==> config.mk <==
export PLATFORM = asap7
export DESIGN_NAME = wb_ddr3_stream_bridge_flat
export DESIGN_NICKNAME = d
export VERILOG_FILES = /design/src/rtl/wb_ddr3_stream_bridge_if.sv /design/src/rtl/wb_ddr3_stream_bridge.sv /design/src/flat_wrapper.sv
export SDC_FILE = /design/constraint.sdc
export NUM_CORES = 1
export LEC_CHECK = 0
export ABC_AREA = 0
export BUFFER_PORTS_ARGS = -buffer_cell BUFx2_ASAP7_75t_R
export CORE_MARGIN = 1.5
export CORE_UTILIZATION = 60
export CORNER = WC
export CTS_BUF_LIST = BUFx4_ASAP7_75t_R
export CTS_CLUSTER_DIAMETER = 25
export DETAILED_ROUTE_END_ITERATION = 6
export PLACE_DENSITY = 0.87
export SETUP_SLACK_MARGIN = 50.0
export SYNTH_ARGS = -nofsm -noshare
export SYNTH_HDL_FRONTEND = slang
export SYNTH_SLANG_ARGS = --single-unit
export TNS_END_PERCENT = 10
==> constraint.sdc <==
# times in ps, capacitances in fF
create_clock -name clk -period 1646 [get_ports clk]
set_input_delay 164.6 -clock clk [delete_from_list [all_inputs] [get_ports clk]]
set_output_delay 164.6 -clock clk [all_outputs]
set_load 0.5 [all_outputs]
==> src/rtl/wb_ddr3_stream_bridge_if.sv <==
// Wishbone classic slave bus as seen by the DDR3 stream bridge.
interface wb_ddr3_stream_bridge_if;
   logic        i_wbs_cyc;
   logic        i_wbs_stb;
   logic        i_wbs_we;
   logic [31:0] i_wbs_adr;
   logic [31:0] i_wbs_dat;
   logic [3:0]  i_wbs_sel;
   logic [31:0] o_wbs_dat;
   logic        o_wbs_ack;

   modport slave (
      input  i_wbs_cyc, i_wbs_stb, i_wbs_we, i_wbs_adr, i_wbs_dat, i_wbs_sel,
      output o_wbs_dat, o_wbs_ack
   );

   modport master (
      output i_wbs_cyc, i_wbs_stb, i_wbs_we, i_wbs_adr, i_wbs_dat, i_wbs_sel,
      input  o_wbs_dat, o_wbs_ack
   );
endinterface

==> src/rtl/wb_ddr3_stream_bridge.sv <==
// Wishbone classic slave that streams one bus cycle into one contiguous
// ddr3_controller transaction through its ping-pong user FIFOs.
//
// state     | meaning
// IDLE      | no transaction; waiting for cyc&stb
// WR_ACQ    | write request up, waiting to own a write FIFO half
// WR_STREAM | pushing accepted beats into the owned write half
// WR_FLUSH  | cycle ended, holding write_en until the controller drains
// RD_ACQ    | read request up, waiting to own the read FIFO half
// RD_STREAM | popping the owned read half onto the bus
module wb_ddr3_stream_bridge #(
   parameter int          DDR_ADDR_WIDTH = 28,
   parameter int          READ_TIMEOUT   = 4096,
   parameter logic [31:0] TIMEOUT_DATA   = 32'hDEADBEEF
) (
   input  logic                      clk,
   input  logic                      rst,
   wb_ddr3_stream_bridge_if.slave    wb,
   output logic                      o_timeout,
   output logic [DDR_ADDR_WIDTH-1:0] address,
   output logic                      write_en,
   output logic                      read_en,
   output logic                      if_write_strobe,
   output logic [31:0]               if_write_data,
   input  logic [1:0]                if_write_ready,
   output logic [1:0]                if_write_activate,
   input  logic [23:0]               if_write_fifo_size,
   input  logic                      if_starved,
   input  logic                      of_read_ready,
   output logic                      of_read_activate,
   input  logic [23:0]               of_read_size,
   input  logic [31:0]               of_read_data,
   output logic                      of_read_strobe
);

   localparam int TMO_W = $clog2(READ_TIMEOUT + 1);
   localparam logic [TMO_W-1:0] TMO_LOAD = TMO_W'(READ_TIMEOUT - 1);

   typedef enum logic [2:0] {
      IDLE, WR_ACQ, WR_STREAM, WR_FLUSH, RD_ACQ, RD_STREAM
   } state_t;

   state_t state, state_nxt;

   logic [23:0]               wr_count, wr_count_nxt;
   logic [23:0]               rd_count, rd_count_nxt;
   logic [TMO_W-1:0]          tmo_cnt, tmo_cnt_nxt;
   logic [DDR_ADDR_WIDTH-1:0] address_nxt;
   logic                      write_en_nxt, read_en_nxt, timeout_nxt;
   logic                      wstb_nxt, rstb_nxt, ack_nxt, ract_nxt;
   logic [1:0]                wact_nxt;
   logic [31:0]               wdata_nxt, dat_nxt;

   logic cyc, accept, start;
   logic wr_acq_go, wr_beat, wr_last, flush_done;
   logic rd_state, rd_acq_go, rd_serve, rd_last, rd_pend, rd_tmo;
   logic unused_wb;

   assign unused_wb = ^{wb.i_wbs_sel, wb.i_wbs_adr[31:DDR_ADDR_WIDTH]};

   assign cyc        = wb.i_wbs_cyc;
   assign accept     = wb.i_wbs_cyc & wb.i_wbs_stb & ~wb.o_wbs_ack;
   assign start      = (state == IDLE) & cyc & wb.i_wbs_stb & ~write_en & ~read_en;
   assign wr_acq_go  = (state == WR_ACQ) & cyc & (if_write_activate == 2'b00)
                       & (if_write_ready != 2'b00);
   assign wr_beat    = (state == WR_STREAM) & accept;
   assign wr_last    = wr_beat & ((wr_count + 24'd1) == if_write_fifo_size);
   assign flush_done = (state == WR_FLUSH) & (if_write_activate == 2'b00)
                       & (if_write_ready == 2'b11) & if_starved;
   assign rd_state   = (state == RD_ACQ) | (state == RD_STREAM);
   assign rd_acq_go  = (state == RD_ACQ) & cyc & of_read_ready & ~of_read_activate;
   assign rd_serve   = (state == RD_STREAM) & accept & (rd_count < of_read_size);
   assign rd_last    = rd_serve & ((rd_count + 24'd1) == of_read_size);
   assign rd_pend    = rd_state & accept;
   assign rd_tmo     = rd_pend & ~rd_serve & (tmo_cnt == '0);

   always_ff @(posedge clk or negedge rst) begin
      if (!rst) state <= IDLE;
      else      state <= state_nxt;
   end

   always_comb begin
      state_nxt = state;
      case (state)
         IDLE:      if (start) state_nxt = wb.i_wbs_we ? WR_ACQ : RD_ACQ;
         WR_ACQ:    if (!cyc) state_nxt = WR_FLUSH;
                    else if (wr_acq_go) state_nxt = WR_STREAM;
         WR_STREAM: if (!cyc) state_nxt = WR_FLUSH;
                    else if (wr_last) state_nxt = WR_ACQ;
         WR_FLUSH:  if (flush_done) state_nxt = IDLE;
         RD_ACQ:    if (!cyc) state_nxt = IDLE;
                    else if (rd_acq_go) state_nxt = RD_STREAM;
         RD_STREAM: if (!cyc) state_nxt = IDLE;
                    else if (rd_last) state_nxt = RD_ACQ;
         default:   state_nxt = IDLE;
      endcase
   end

   always_comb begin
      address_nxt  = address;
      write_en_nxt = write_en;
      read_en_nxt  = read_en;
      wact_nxt     = if_write_activate;
      ract_nxt     = of_read_activate;
      wdata_nxt    = if_write_data;
      dat_nxt      = wb.o_wbs_dat;
      timeout_nxt  = o_timeout;
      wr_count_nxt = wr_count;
      rd_count_nxt = rd_count;
      wstb_nxt     = 1'b0;
      rstb_nxt     = 1'b0;
      ack_nxt      = 1'b0;
      tmo_cnt_nxt  = TMO_LOAD;
      if (rd_pend && !rd_serve && tmo_cnt != '0) tmo_cnt_nxt = tmo_cnt - TMO_W'(1);
      case (state)
         IDLE: if (start) begin
            address_nxt = wb.i_wbs_adr[DDR_ADDR_WIDTH-1:0];
            if (wb.i_wbs_we) write_en_nxt = 1'b1;
            else             read_en_nxt  = 1'b1;
         end
         WR_ACQ: if (wr_acq_go) begin
            wact_nxt     = if_write_ready[0] ? 2'b01 : 2'b10;
            wr_count_nxt = '0;
         end
         WR_STREAM: begin
            if (!cyc) begin
               if (wr_count != '0) wact_nxt = 2'b00;
            end else if (wr_beat) begin
               wdata_nxt    = wb.i_wbs_dat;
               wstb_nxt     = 1'b1;
               ack_nxt      = 1'b1;
               wr_count_nxt = wr_count + 24'd1;
               if (wr_last) wact_nxt = 2'b00;
            end
         end
         // A half acquired but never written is handed back here as well.
         WR_FLUSH: begin
            wact_nxt = 2'b00;
            if (flush_done) write_en_nxt = 1'b0;
         end
         RD_ACQ, RD_STREAM: begin
            if (!cyc) begin
               ract_nxt    = 1'b0;
               read_en_nxt = 1'b0;
            end else begin
               if (rd_acq_go) begin
                  ract_nxt     = 1'b1;
                  rd_count_nxt = '0;
               end
               if (rd_serve) begin
                  dat_nxt      = of_read_data;
                  rstb_nxt     = 1'b1;
                  ack_nxt      = 1'b1;
                  rd_count_nxt = rd_count + 24'd1;
                  if (rd_last) ract_nxt = 1'b0;
               end
               if (rd_tmo) begin
                  dat_nxt     = TIMEOUT_DATA;
                  ack_nxt     = 1'b1;
                  timeout_nxt = 1'b1;
               end
            end
         end
         default: ;
      endcase
   end

   always_ff @(posedge clk or negedge rst) begin
      if (!rst) begin
         address           <= '0;
         write_en          <= 1'b0;
         read_en           <= 1'b0;
         if_write_activate <= 2'b00;
         of_read_activate  <= 1'b0;
         if_write_data     <= '0;
         if_write_strobe   <= 1'b0;
         of_read_strobe    <= 1'b0;
         wb.o_wbs_dat      <= '0;
         wb.o_wbs_ack      <= 1'b0;
         o_timeout         <= 1'b0;
         wr_count          <= '0;
         rd_count          <= '0;
         tmo_cnt           <= '0;
      end else begin
         address           <= address_nxt;
         write_en          <= write_en_nxt;
         read_en           <= read_en_nxt;
         if_write_activate <= wact_nxt;
         of_read_activate  <= ract_nxt;
         if_write_data     <= wdata_nxt;
         if_write_strobe   <= wstb_nxt;
         of_read_strobe    <= rstb_nxt;
         wb.o_wbs_dat      <= dat_nxt;
         wb.o_wbs_ack      <= ack_nxt;
         o_timeout         <= timeout_nxt;
         wr_count          <= wr_count_nxt;
         rd_count          <= rd_count_nxt;
         tmo_cnt           <= tmo_cnt_nxt;
      end
   end

endmodule

==> src/flat_wrapper.sv <==
// flat-port wrapper written by rule: the top's interface ports become plain ports
module wb_ddr3_stream_bridge_flat 
#(
   parameter int          DDR_ADDR_WIDTH = 28,
   parameter int          READ_TIMEOUT   = 4096,
   parameter logic [31:0] TIMEOUT_DATA   = 32'hDEADBEEF
)
  (clk, rst, o_timeout, address, write_en, read_en, if_write_strobe, if_write_data, if_write_ready, if_write_activate, if_write_fifo_size, if_starved, of_read_ready, of_read_activate, of_read_size, of_read_data, of_read_strobe, wb_i_wbs_cyc, wb_i_wbs_stb, wb_i_wbs_we, wb_i_wbs_adr, wb_i_wbs_dat, wb_i_wbs_sel, wb_o_wbs_dat, wb_o_wbs_ack);
  wb_ddr3_stream_bridge_if wb_i ();
  input  logic clk;
  input  logic rst;
  output logic o_timeout;
  output logic [DDR_ADDR_WIDTH-1:0] address;
  output logic write_en;
  output logic read_en;
  output logic if_write_strobe;
  output logic [31:0] if_write_data;
  input  logic [1:0] if_write_ready;
  output logic [1:0] if_write_activate;
  input  logic [23:0] if_write_fifo_size;
  input  logic if_starved;
  input  logic of_read_ready;
  output logic of_read_activate;
  input  logic [23:0] of_read_size;
  input  logic [31:0] of_read_data;
  output logic of_read_strobe;
  input wire logic [$bits(wb_i.i_wbs_cyc)-1:0] wb_i_wbs_cyc;
  input wire logic [$bits(wb_i.i_wbs_stb)-1:0] wb_i_wbs_stb;
  input wire logic [$bits(wb_i.i_wbs_we)-1:0] wb_i_wbs_we;
  input wire logic [$bits(wb_i.i_wbs_adr)-1:0] wb_i_wbs_adr;
  input wire logic [$bits(wb_i.i_wbs_dat)-1:0] wb_i_wbs_dat;
  input wire logic [$bits(wb_i.i_wbs_sel)-1:0] wb_i_wbs_sel;
  output wire logic [$bits(wb_i.o_wbs_dat)-1:0] wb_o_wbs_dat;
  output wire logic [$bits(wb_i.o_wbs_ack)-1:0] wb_o_wbs_ack;
  assign wb_i.i_wbs_cyc = wb_i_wbs_cyc;
  assign wb_i.i_wbs_stb = wb_i_wbs_stb;
  assign wb_i.i_wbs_we = wb_i_wbs_we;
  assign wb_i.i_wbs_adr = wb_i_wbs_adr;
  assign wb_i.i_wbs_dat = wb_i_wbs_dat;
  assign wb_i.i_wbs_sel = wb_i_wbs_sel;
  assign wb_o_wbs_dat = wb_i.o_wbs_dat;
  assign wb_o_wbs_ack = wb_i.o_wbs_ack;
  wb_ddr3_stream_bridge #(.DDR_ADDR_WIDTH(DDR_ADDR_WIDTH), .READ_TIMEOUT(READ_TIMEOUT), .TIMEOUT_DATA(TIMEOUT_DATA)) u_core (.clk(clk), .rst(rst), .wb(wb_i), .o_timeout(o_timeout), .address(address), .write_en(write_en), .read_en(read_en), .if_write_strobe(if_write_strobe), .if_write_data(if_write_data), .if_write_ready(if_write_ready), .if_write_activate(if_write_activate), .if_write_fifo_size(if_write_fifo_size), .if_starved(if_starved), .of_read_ready(of_read_ready), .of_read_activate(of_read_activate), .of_read_size(of_read_size), .of_read_data(of_read_data), .of_read_strobe(of_read_strobe));
endmodule
After elaboration in Yosys (flattened, before gate mapping) --
Index checks and enable logic that the tools add are counted.
Word-level totals: output and inout port bits 101, register bits after elaboration 165, logic and storage cells 145
Cells by class: equal/unequal tests 22, reductions and logical operators 26, bitwise logic cells 29, muxes and demuxes 49, $lt $le $gt $ge 1, add/sub/neg operators 3
Operator list (number):
- two-way mux 24 bit | 5
- two-way mux 32 bit | 2
- adder 24 x 1 -> 24 bit, second input constant | 2
- == test 24 bit | 2
- one-hot mux 24 bit (2 select lines) | 1
- two-way mux 3 bit | 11
- less-than comparator 24 bit | 1
- nonzero test 24 bit | 1
- AND 1 bit | 23
- two-way mux 1 bit | 18
- one-hot mux 3 bit (6 select lines) | 1
- != test 3 x 2 -> 1 bit, second input constant | 5
- logical NOT 13 bit | 1
- two-way mux 13 bit | 1
- nonzero test 13 bit | 1
- subtractor 13 x 1 -> 13 bit, second input constant | 1
- two-way mux 2 bit | 6
- AND reduction 3 bit | 4
- AND reduction 4 bit | 3
- nonzero test 2 bit | 6
- != test 2 x 1 -> 1 bit, second input constant | 4
- != test 2 bit, second input constant | 4
- == test 3 x 2 -> 1 bit, second input constant | 2
- == test 3 bit, second input constant | 2
- other kinds (16) | 23

Longest topological paths before layout --
Gate-level depths: netlist (run 1).
depth after elaboration 10, gate-level depth with buffers 12, gate-level depth less buffers 10

Least setup slack after synthesis (run 1) --
Ideal clock, no wire load.
path kind reg-to-reg, from reg u_core.wr_count[0], to reg u_core.state[1], buffers on the path 2, slack 948.9 ps, data arrival time 662.4 ps, data required time 1611.3 ps, library setup time 34.7 ps, cell stages (with the launch flop) 12, cells stage by stage DFFASRHQNx1 > BUFx6f > OR4x1 > BUFx2 > OR4x1 > XNOR2x2 > AND5x1 > AND4x1 > AND5x1 > OA21x2 > AND4x1 > AO211x2
On the way: word-level cells in the longest chain between the ends 5
Ends and longest elaborated chain:
- start: declaration | line wb_ddr3_stream_bridge.sv:45 | logic [23:0] wr_count, wr_count_nxt;
- start signal: assignment | line wb_ddr3_stream_bridge.sv:196 | wr_count <= wr_count_nxt;
- adder 24 x 1 -> 24 bit | line wb_ddr3_stream_bridge.sv:67 | assign wr_last = wr_beat & ((wr_count + 24'd1) == if_write_fifo_size);
- == test 24 bit | line wb_ddr3_stream_bridge.sv:67
- AND 1 bit | line wb_ddr3_stream_bridge.sv:67
- != test 3 x 2 -> 1 bit (no line)
- AND reduction 6 bit (no line)
- end signal: assignment | line wb_ddr3_stream_bridge.sv:79 | else state <= state_nxt;
- end: declaration | line wb_ddr3_stream_bridge.sv:43 | state_t state, state_nxt;
No other way between the ends. A chain may end at the register's enable or synchronous reset.

Worst setup path in the final report (run 1) --
Ends and elaborated chain as after synthesis.

==> results of run 1 <==
==> metrics by stage <==
step	instances	worst slack [ps]	utilization, %
after global routing	1593	742	74.0
final	1593	764	74.0
after CTS	1593	766	74.0
after floorplan	1257	949	-
after global placement	1561	750	71.7
after detailed placement	1561	748	71.7
==> area by class of cell <==
type                       count  share of cell area, %
multi-input combinational    711                   41.8
sequential                   165                   34.9
timing repair buffer         258                   10.6
tie                          165                   4.03
inverter                     148                   3.62
clock inverter                14                   2.08
tap                          114                   1.86
clock buffer                  18                   1.03
==> routing by layer <==
metal / global-route usage [%] / vias up
M1: - / 4236
M2: 26.0 / 6135
M3: 21.8 / 889
M4: 3.14 / 158
M5: 3.91 / 0
M6: 0 / 0
M7: 0 / -
==> cell usage in the layout (no fill, tap or decap), types with 49 or more instances in the layout <==
master	n
AND3x1	57
AO21x1	129
BUFx2	253
DFFASRHQNx1	165
INVx1	148
NAND2x1	49
OAI21x1	57
OR2x2	68
TIEHIx1	165
XNOR2x2	60
==> critical path: stages (launching register included) <==
cell and delay (ps):
DFFASRHQNx1 158, OR4x1 130, OR4x1 145, OR4x1 105, XNOR2x2 54, AND5x1 52, AND5x1 72, OA21x2 46
AND4x1 48, AO211x2 36
==> logic make-up after synthesis <==
| logic type | Yosys count |
|---|---|
| and+or+nand+nor | 357 |
| xor gates and xnor gates | 78 |
| buffers and inverters | 216 |
| DFF | 165 |
| other | 1 |
| AOI/OAI and AO/OA | 271 |
| adders and majority gates | 5 |
==> state kept, by name, indices dropped and copies added (netlist names), 2 cells and up <==
| signal | cells |
|---|---|
| u_core.if_write_data | 32 |
| u_core.wb.o_wbs_dat | 32 |
| u_core.address | 28 |
| u_core.rd_count | 24 |
| u_core.wr_count | 24 |
| u_core.tmo_cnt | 13 |
| u_core.state | 3 |
| u_core.if_write_activate | 2 |
==> how the worst max path moves through the flow <==
stage	cells past startpoint	from	to
global route	9	u_core.wr_count[0]	u_core.state[1]
CTS	9	u_core.wr_count[0]	u_core.state[1]
global placement	11	of_read_size[22]	u_core.state[0]
floorplan	11	u_core.wr_count[0]	u_core.state[1]
detailed placement	11	of_read_size[22]	u_core.state[0]
finish	9	u_core.wr_count[0]	u_core.state[1]
==> power by group through the flow <==
stage | registers, mW | clock network, mW | logic (mW)
finish | 0.0690 | 0.0617 | 0.0173
global route | 0.0690 | 0.0651 | 0.0181
CTS | 0.0690 | 0.0622 | 0.0171
detailed placement | 0.0714 | 0 | 0.0171
global placement | 0.0714 | 0 | 0.0169
floorplan | 0.0714 | 0 | 0.00918
==> qor.yml, run 1 <==
irDropWorstVdd_mv: 0.508
totalNegativeSetupSlack_ps: 0
boundaryPins: 258
yosysMostFrequentCell: "DFFASRHQNx1"
root_buffer: "BUFx4"
fp.coreArea_um2: 242
rows: 57
synth_async_sr_flop_share_pct: 100
place.gp.congestion: 0.546
rrSetupSlack_ps: 764
cts_resized: 0
finalInstanceArea_um2: 179
nFillCells: 1253
first_pass_iters: 4
combPwrFrac_pct: 11.7
synth-simple-area-share_pct: 22.2
grt_usage_pct: 11.1
synthTopCellsByCount: "DFFASRHQNx1, INVx1, AO21x1"
gr-total-overflow: 0
criticalPathCategory: "reg -> reg"
nNetsFinal: 1623
ys.flop_type: "DFFASRHQNx1"
die-area_um2: 352
dieWidth_um: 18.8
drive_gt1_share_pct: 35.4
syn_avg_cell_area_um2: 0.136
synth_compound_area_share_pct: 19.2
cts_hold_buffers: 0
power_leakage_nw: 1990
placed_area_um2: 173
synthAdderAreaFrac_pct: 0.440
hp-class: "in -> async"
r2r_end: "u_core.state[1]"
multi_input_area_um2: 74.9
tightest_slew_ps: 255
arrival_ps: 967
yosysWarningCount: 1
grt_pass1_vias: 10300
yosysUniqueCellTypes: 37
routed-wl-m4_um: 426
drv_cap: 0
dr_wl_m3_um: 1550
cp.required_ps: 1730
ys_top_cells_by_area: "DFFASRHQNx1, AO21x1, XNOR2x2"
synth_comb_area_leader: "simple AND/OR/NAND/NOR gates"
relSlewSlack_pct: 20.3
finalPower_mw: 0.148
num_vias: 11400
clock_path_buffers: 2
routed_wl_um: 3320
wl_m2_um: 1150
antenna_left: 0
synth_area_um2: 149
finalClockSkew_ps: 11.2
area_growth_pct: 20.1
antenna_cells: 0
r2r.worst_path.cells: 9
holdWs_ps: 54.9
worstReg2RegStart: "u_core.wr_count[0]"
viasPerCell: 7.17
drtIter0Drc: 453
post-dp-hpwl_um: 2510
cts_tree: "done"
htree_levels: 4
synth_xor_area_share_pct: 8.39
rsz0062_at_grt: "no"
finalSetupViolations: 0
yosysTopAreaCell: "DFFASRHQNx1"
p_clk_share_pct: 41.7
status: "finished, final reports clean"
cts_sinks: 165
report.final.slew_viol_count: 0
io_buffers: 249
grt_start_max_net_pins: 85
max_freq_mhz: 1130
wl_per_cell_um: 2.09
clock_latency_ps: 117
fin_crit_sh_pct: 53.6
hold_viol_final: 0
drc_errors: 0
regArea_um2: 62.5
synth_top_area_share_pct: 41.9
start_kind: "flop"
cellPowerDensity_nw_per_um2: 826
pwr-share-seq_pct: 46.6
grt_pass1_wl_um: 5140
numCtsBuffers: 17
ys_ff_latch: 165
ys_seq_area_share_pct: 41.9
fin_crit_ps: 882
internal_power_mw: 0.0976
path_max_fanout: 14
topRoutingLayerUsed: "M5"
path_clk_slew_ps: 49
cts_setup_buffers: 0
critPathCaptureType: "flop"
start_util_pct: 61.7
synthCells: 1093
p_switching_mw: 0.0483
die_h_um: 18.8
switching_share_pct: 32.6
(Power assumes the default switching activity.)
==> run 2: changes to the inputs <==
--- a/config.mk
+++ b/config.mk
@@ -5,15 +5,15 @@
 export SDC_FILE = /design/constraint.sdc
 export NUM_CORES = 1
 export LEC_CHECK = 0
-export ABC_AREA = 0
+export ABC_AREA = 1
 export BUFFER_PORTS_ARGS = -buffer_cell BUFx2_ASAP7_75t_R
 export CORE_MARGIN = 1.5
-export CORE_UTILIZATION = 60
+export CORE_UTILIZATION = 52
 export CORNER = WC
 export CTS_BUF_LIST = BUFx4_ASAP7_75t_R
 export CTS_CLUSTER_DIAMETER = 25
 export DETAILED_ROUTE_END_ITERATION = 6
-export PLACE_DENSITY = 0.87
+export PLACE_DENSITY = 0.79
 export SETUP_SLACK_MARGIN = 50.0
 export SYNTH_ARGS = -nofsm -noshare
 export SYNTH_HDL_FRONTEND = slang
==> constraint.sdc (replaced) <==
# times in ps, capacitances in fF
create_clock -name clk -period 785 [get_ports clk]
set_input_delay 78.5 -clock clk [delete_from_list [all_inputs] [get_ports clk]]
set_output_delay 78.5 -clock clk [all_outputs]
set_load 0.5 [all_outputs]
==> qor.yml, run 2 <==
totalNegativeSetupSlack_ps: 0  # unchanged
reg.largest.list: "u_core.if_write_data x32, u_core.wb.o_wbs_dat x32, u_core.address x28"
cellPowerDensity_nw_per_um2: 1500  # +81%
htree_levels: 4  # unchanged
synth_compound_area_share_pct: 16.9  # -2.3 points
viasPerCell: 6.81  # -5.0%
yosysTopAreaCell: "DFFASRHQNx1"
yosysWarningCount: 1  # unchanged
drc_errors: 0  # unchanged
critPathCaptureType: "flop"
crit_top_cell: "AND3x1"
fin_crit_ps: 712  # -170 ps
ys.flop_type: "DFFASRHQNx1"
status: "finished with violations"
criticalPathCategory: "reg -> reg"
nNetsFinal: 1887  # +16%
start_util_pct: 52.9  # -8.7 points
area_growth_pct: 20.1  # about the same
drtIter0Drc: 205  # -55%
report.final.slew_viol_count: 10  # +10
crit_path_max_incr_delay_ps: 138  # -20 ps
max_freq_mhz: 1400  # +24%
wl_per_cell_um: 2.05  # -1.9%
post-dp-hpwl_um: 2900  # +16%
worst_slack_ps: 72.7  # -691 ps
finalSetupViolations: 0  # unchanged
start_kind: "flop"
grt_pass1_wl_um: 5810  # +13%
grt_pass1_vias: 11400  # +11%
synth-simple-area-share_pct: 27.5  # +5.3 points
nFillCells: 1689  # +35%
synthAdderAreaFrac_pct: 0.557  # +0.12 points
tightest_slew_ps: 322  # +67.4 ps
antenna_cells: 0  # unchanged
ys_top_cells_by_area: "DFFASRHQNx1, NAND2x1, NOR2x1"
clock_path_buffers: 2  # unchanged
final_core_util_pct: 63.5  # -10 points
pre_cts_slack_ps: 77.2  # -671 ps
cts_resized: 0  # unchanged
antenna_left: 0  # unchanged
fp.coreArea_um2: 312  # +29%
final_common_cell: "BUFx2"
clock_latency_ps: 116  # about the same
cp_num_buf_inv: 2  # +2
cp_top_family: "simple AND/OR/NAND/NOR gates"
num_vias: 12700  # +12%
regArea_um2: 62.5  # unchanged
die-area_um2: 433  # +23%
synth_top_area_share_pct: 37.9  # -4.0 points
place.gp.congestion: 0.569  # +4.2%
yosysUniqueCellTypes: 39  # +5.4%
finalPower_mw: 0.296  # +100%
drv_cap: 0  # unchanged
hp-class: "in -> reg"
grt_start_max_net_pins: 92  # +8.2%
hold_viol_final: 0  # unchanged
fin_crit_sh_pct: 90.7  # +37 points
synth_async_sr_flop_share_pct: 100  # unchanged
relSlewSlack_pct: -0.711  # -21 points
first_pass_iters: 4  # unchanged
routed_wl_um: 3830  # +15%
cp.required_ps: 870  # -861 ps
rows: 65  # +14%
arrival_ps: 797  # -170 ps
synth_xor_area_share_pct: 7.52  # -0.87 points
synthTopCellsByCount: "INVx1, DFFASRHQNx1, NAND2x1"
io_buffers: 249  # unchanged
syn_avg_cell_area_um2: 0.128  # -6.0%
path_cells: "NOR2x1, INVx2, NAND2x2, NOR2x1, AND3x1, AND3x1, AND3x1, NOR2x2, INVx6, NAND2x2, OAI21x1, AO21x2"
yosysMostFrequentCell: "INVx1"
numCtsBuffers: 17  # unchanged
synth_area_um2: 165  # +11%
boundaryPins: 258  # unchanged
gr-total-overflow: 0  # unchanged
layout_common_cells: "BUFx2, INVx1, DFFASRHQNx1, TIEHIx1, NAND2x1"
multi_input_area_um2: 86.6  # +16%
dieWidth_um: 20.8  # +11%
root_buffer: "BUFx4"
cts_sinks: 165  # unchanged
violations: "slew limit"
cts_tree: "done"
finalClockSkew_ps: 10.5  # -0.689 ps
path_clk_slew_ps: 43  # -5 ps
irDropWorstVdd_mv: 0.809  # +59%
path_max_fanout: 28  # +14
power_leakage_nw: 2150  # +8.2%
synth_comb_area_leader: "simple AND/OR/NAND/NOR gates"
ys_ff_latch: 165  # unchanged
slowest_stage: "DFFASRHQNx1"
synthCells: 1287  # +18%
cts_setup_buffers: 0  # unchanged
grt_usage_pct: 10.3  # -0.84 points
die_h_um: 20.8  # +11%
ys_seq_area_share_pct: 37.9  # -4.0 points
rsz0062_at_grt: "yes"
drive_gt1_share_pct: 29.4  # -5.9 points
-- run 2: changes by cell type after synthesis, sizes merged, moves of 29 or more --
cell and delta:
AOI21 +29, NAND2 +91, OA21 -32, XOR2 +36
NOR2 +81, INV +87, XNOR2 -37, AND3 +31
OR2 -64
-- run 2: repair_timing --
| item | 4_1_cts | 5_1_grt |
|---|---|---|
| endpoints found under the setup margin | 0 | 4 |
| hold buffers | 14 | 52 |
| endpoints found under the hold margin | 95 | 52 |
-- run 2: cell type report --
class / count / area share (%)
Multi-Input combinational cell: 817 / 43.7
Tie cell: 165 / 3.64
Inverter: 235 / 5.26
Tap cell: 130 / 1.91
Clock buffer: 17 / 0.876
Clock inverter: 14 / 0.861
Timing Repair Buffer: 329 / 12.2
Sequential cell: 165 / 31.6
-- run 2: cells by family (layout without fill, tap and decap cells) --
family                     after synthesis  in the layout
buffers and inverters                  305            595
adders and majority gates                7              7
AOI/OAI and AO/OA                      255            256
and+or+nand+nor                        477            477
other                                    1            165
xor gates and xnor gates                77             77
DFF                                    165            165
-- run 2: worst paths after layout --
| path | to | startpoint | slack (ps) | cells past startpoint |
|---|---|---|---|---|
| worst max-delay path | u_core.wb.o_wbs_ack | u_core.rd_count[15] | 73 | 12 |
| worst min-delay path | u_core.if_write_data[6] | wb_i_wbs_dat[6] | 9 | 3 |
| worst max register to register | u_core.wb.o_wbs_ack | u_core.rd_count[15] | 73 | 12 |
| worst min register to register | u_core.wb.o_wbs_dat[24] | u_core.wb.o_wbs_dat[24] | 83 | 1 |
| max in group asynchronous | u_core.wr_count[4] | rst | 498 | 4 |
| min in group asynchronous | u_core.wb.o_wbs_dat[15] | rst | 10 | 3 |
-- run 2: layer usage --
layer | vias up | track usage [%] | wire length (µm)
M3 | 816 | 20.3 | 1850
M4 | 177 | 2.69 | 404
M2 | 6945 | 23.6 | 1360
M1 | 4809 | - | -
M7 | - | 0 | 0
M5 | 2 | 3.93 | 208
M6 | 0 | 0 | 0
-- run 2: tightest hold or removal path, delay by kind of cell --
kind | cells | cell delay (ps)
AOI/OAI and AO/OA | 1 | 26
buffers and inverters | 1 | 23
and+or+nand+nor | 1 | 22
-- run 2: report_power, final --
group / switching [mW] / internal (mW) / total [mW]
Combinational: 0.0241 / 0.0214 / 0.0472
Sequential: 0.00110 / 0.134 / 0.135
Clock: 0.0757 / 0.0385 / 0.114
-- run 2: through the flow --
step / instance area (µm²) / std cells / hold WS (ps)
after detailed placement: 190 / 1774 / 82.7
after floorplan: 172 / 1451 / 50.3
after global routing: 198 / 1872 / -0.409
after global placement: 190 / 1774 / 82.7
final: 198 / 1872 / 9.02
after CTS: 194 / 1819 / 0.0941
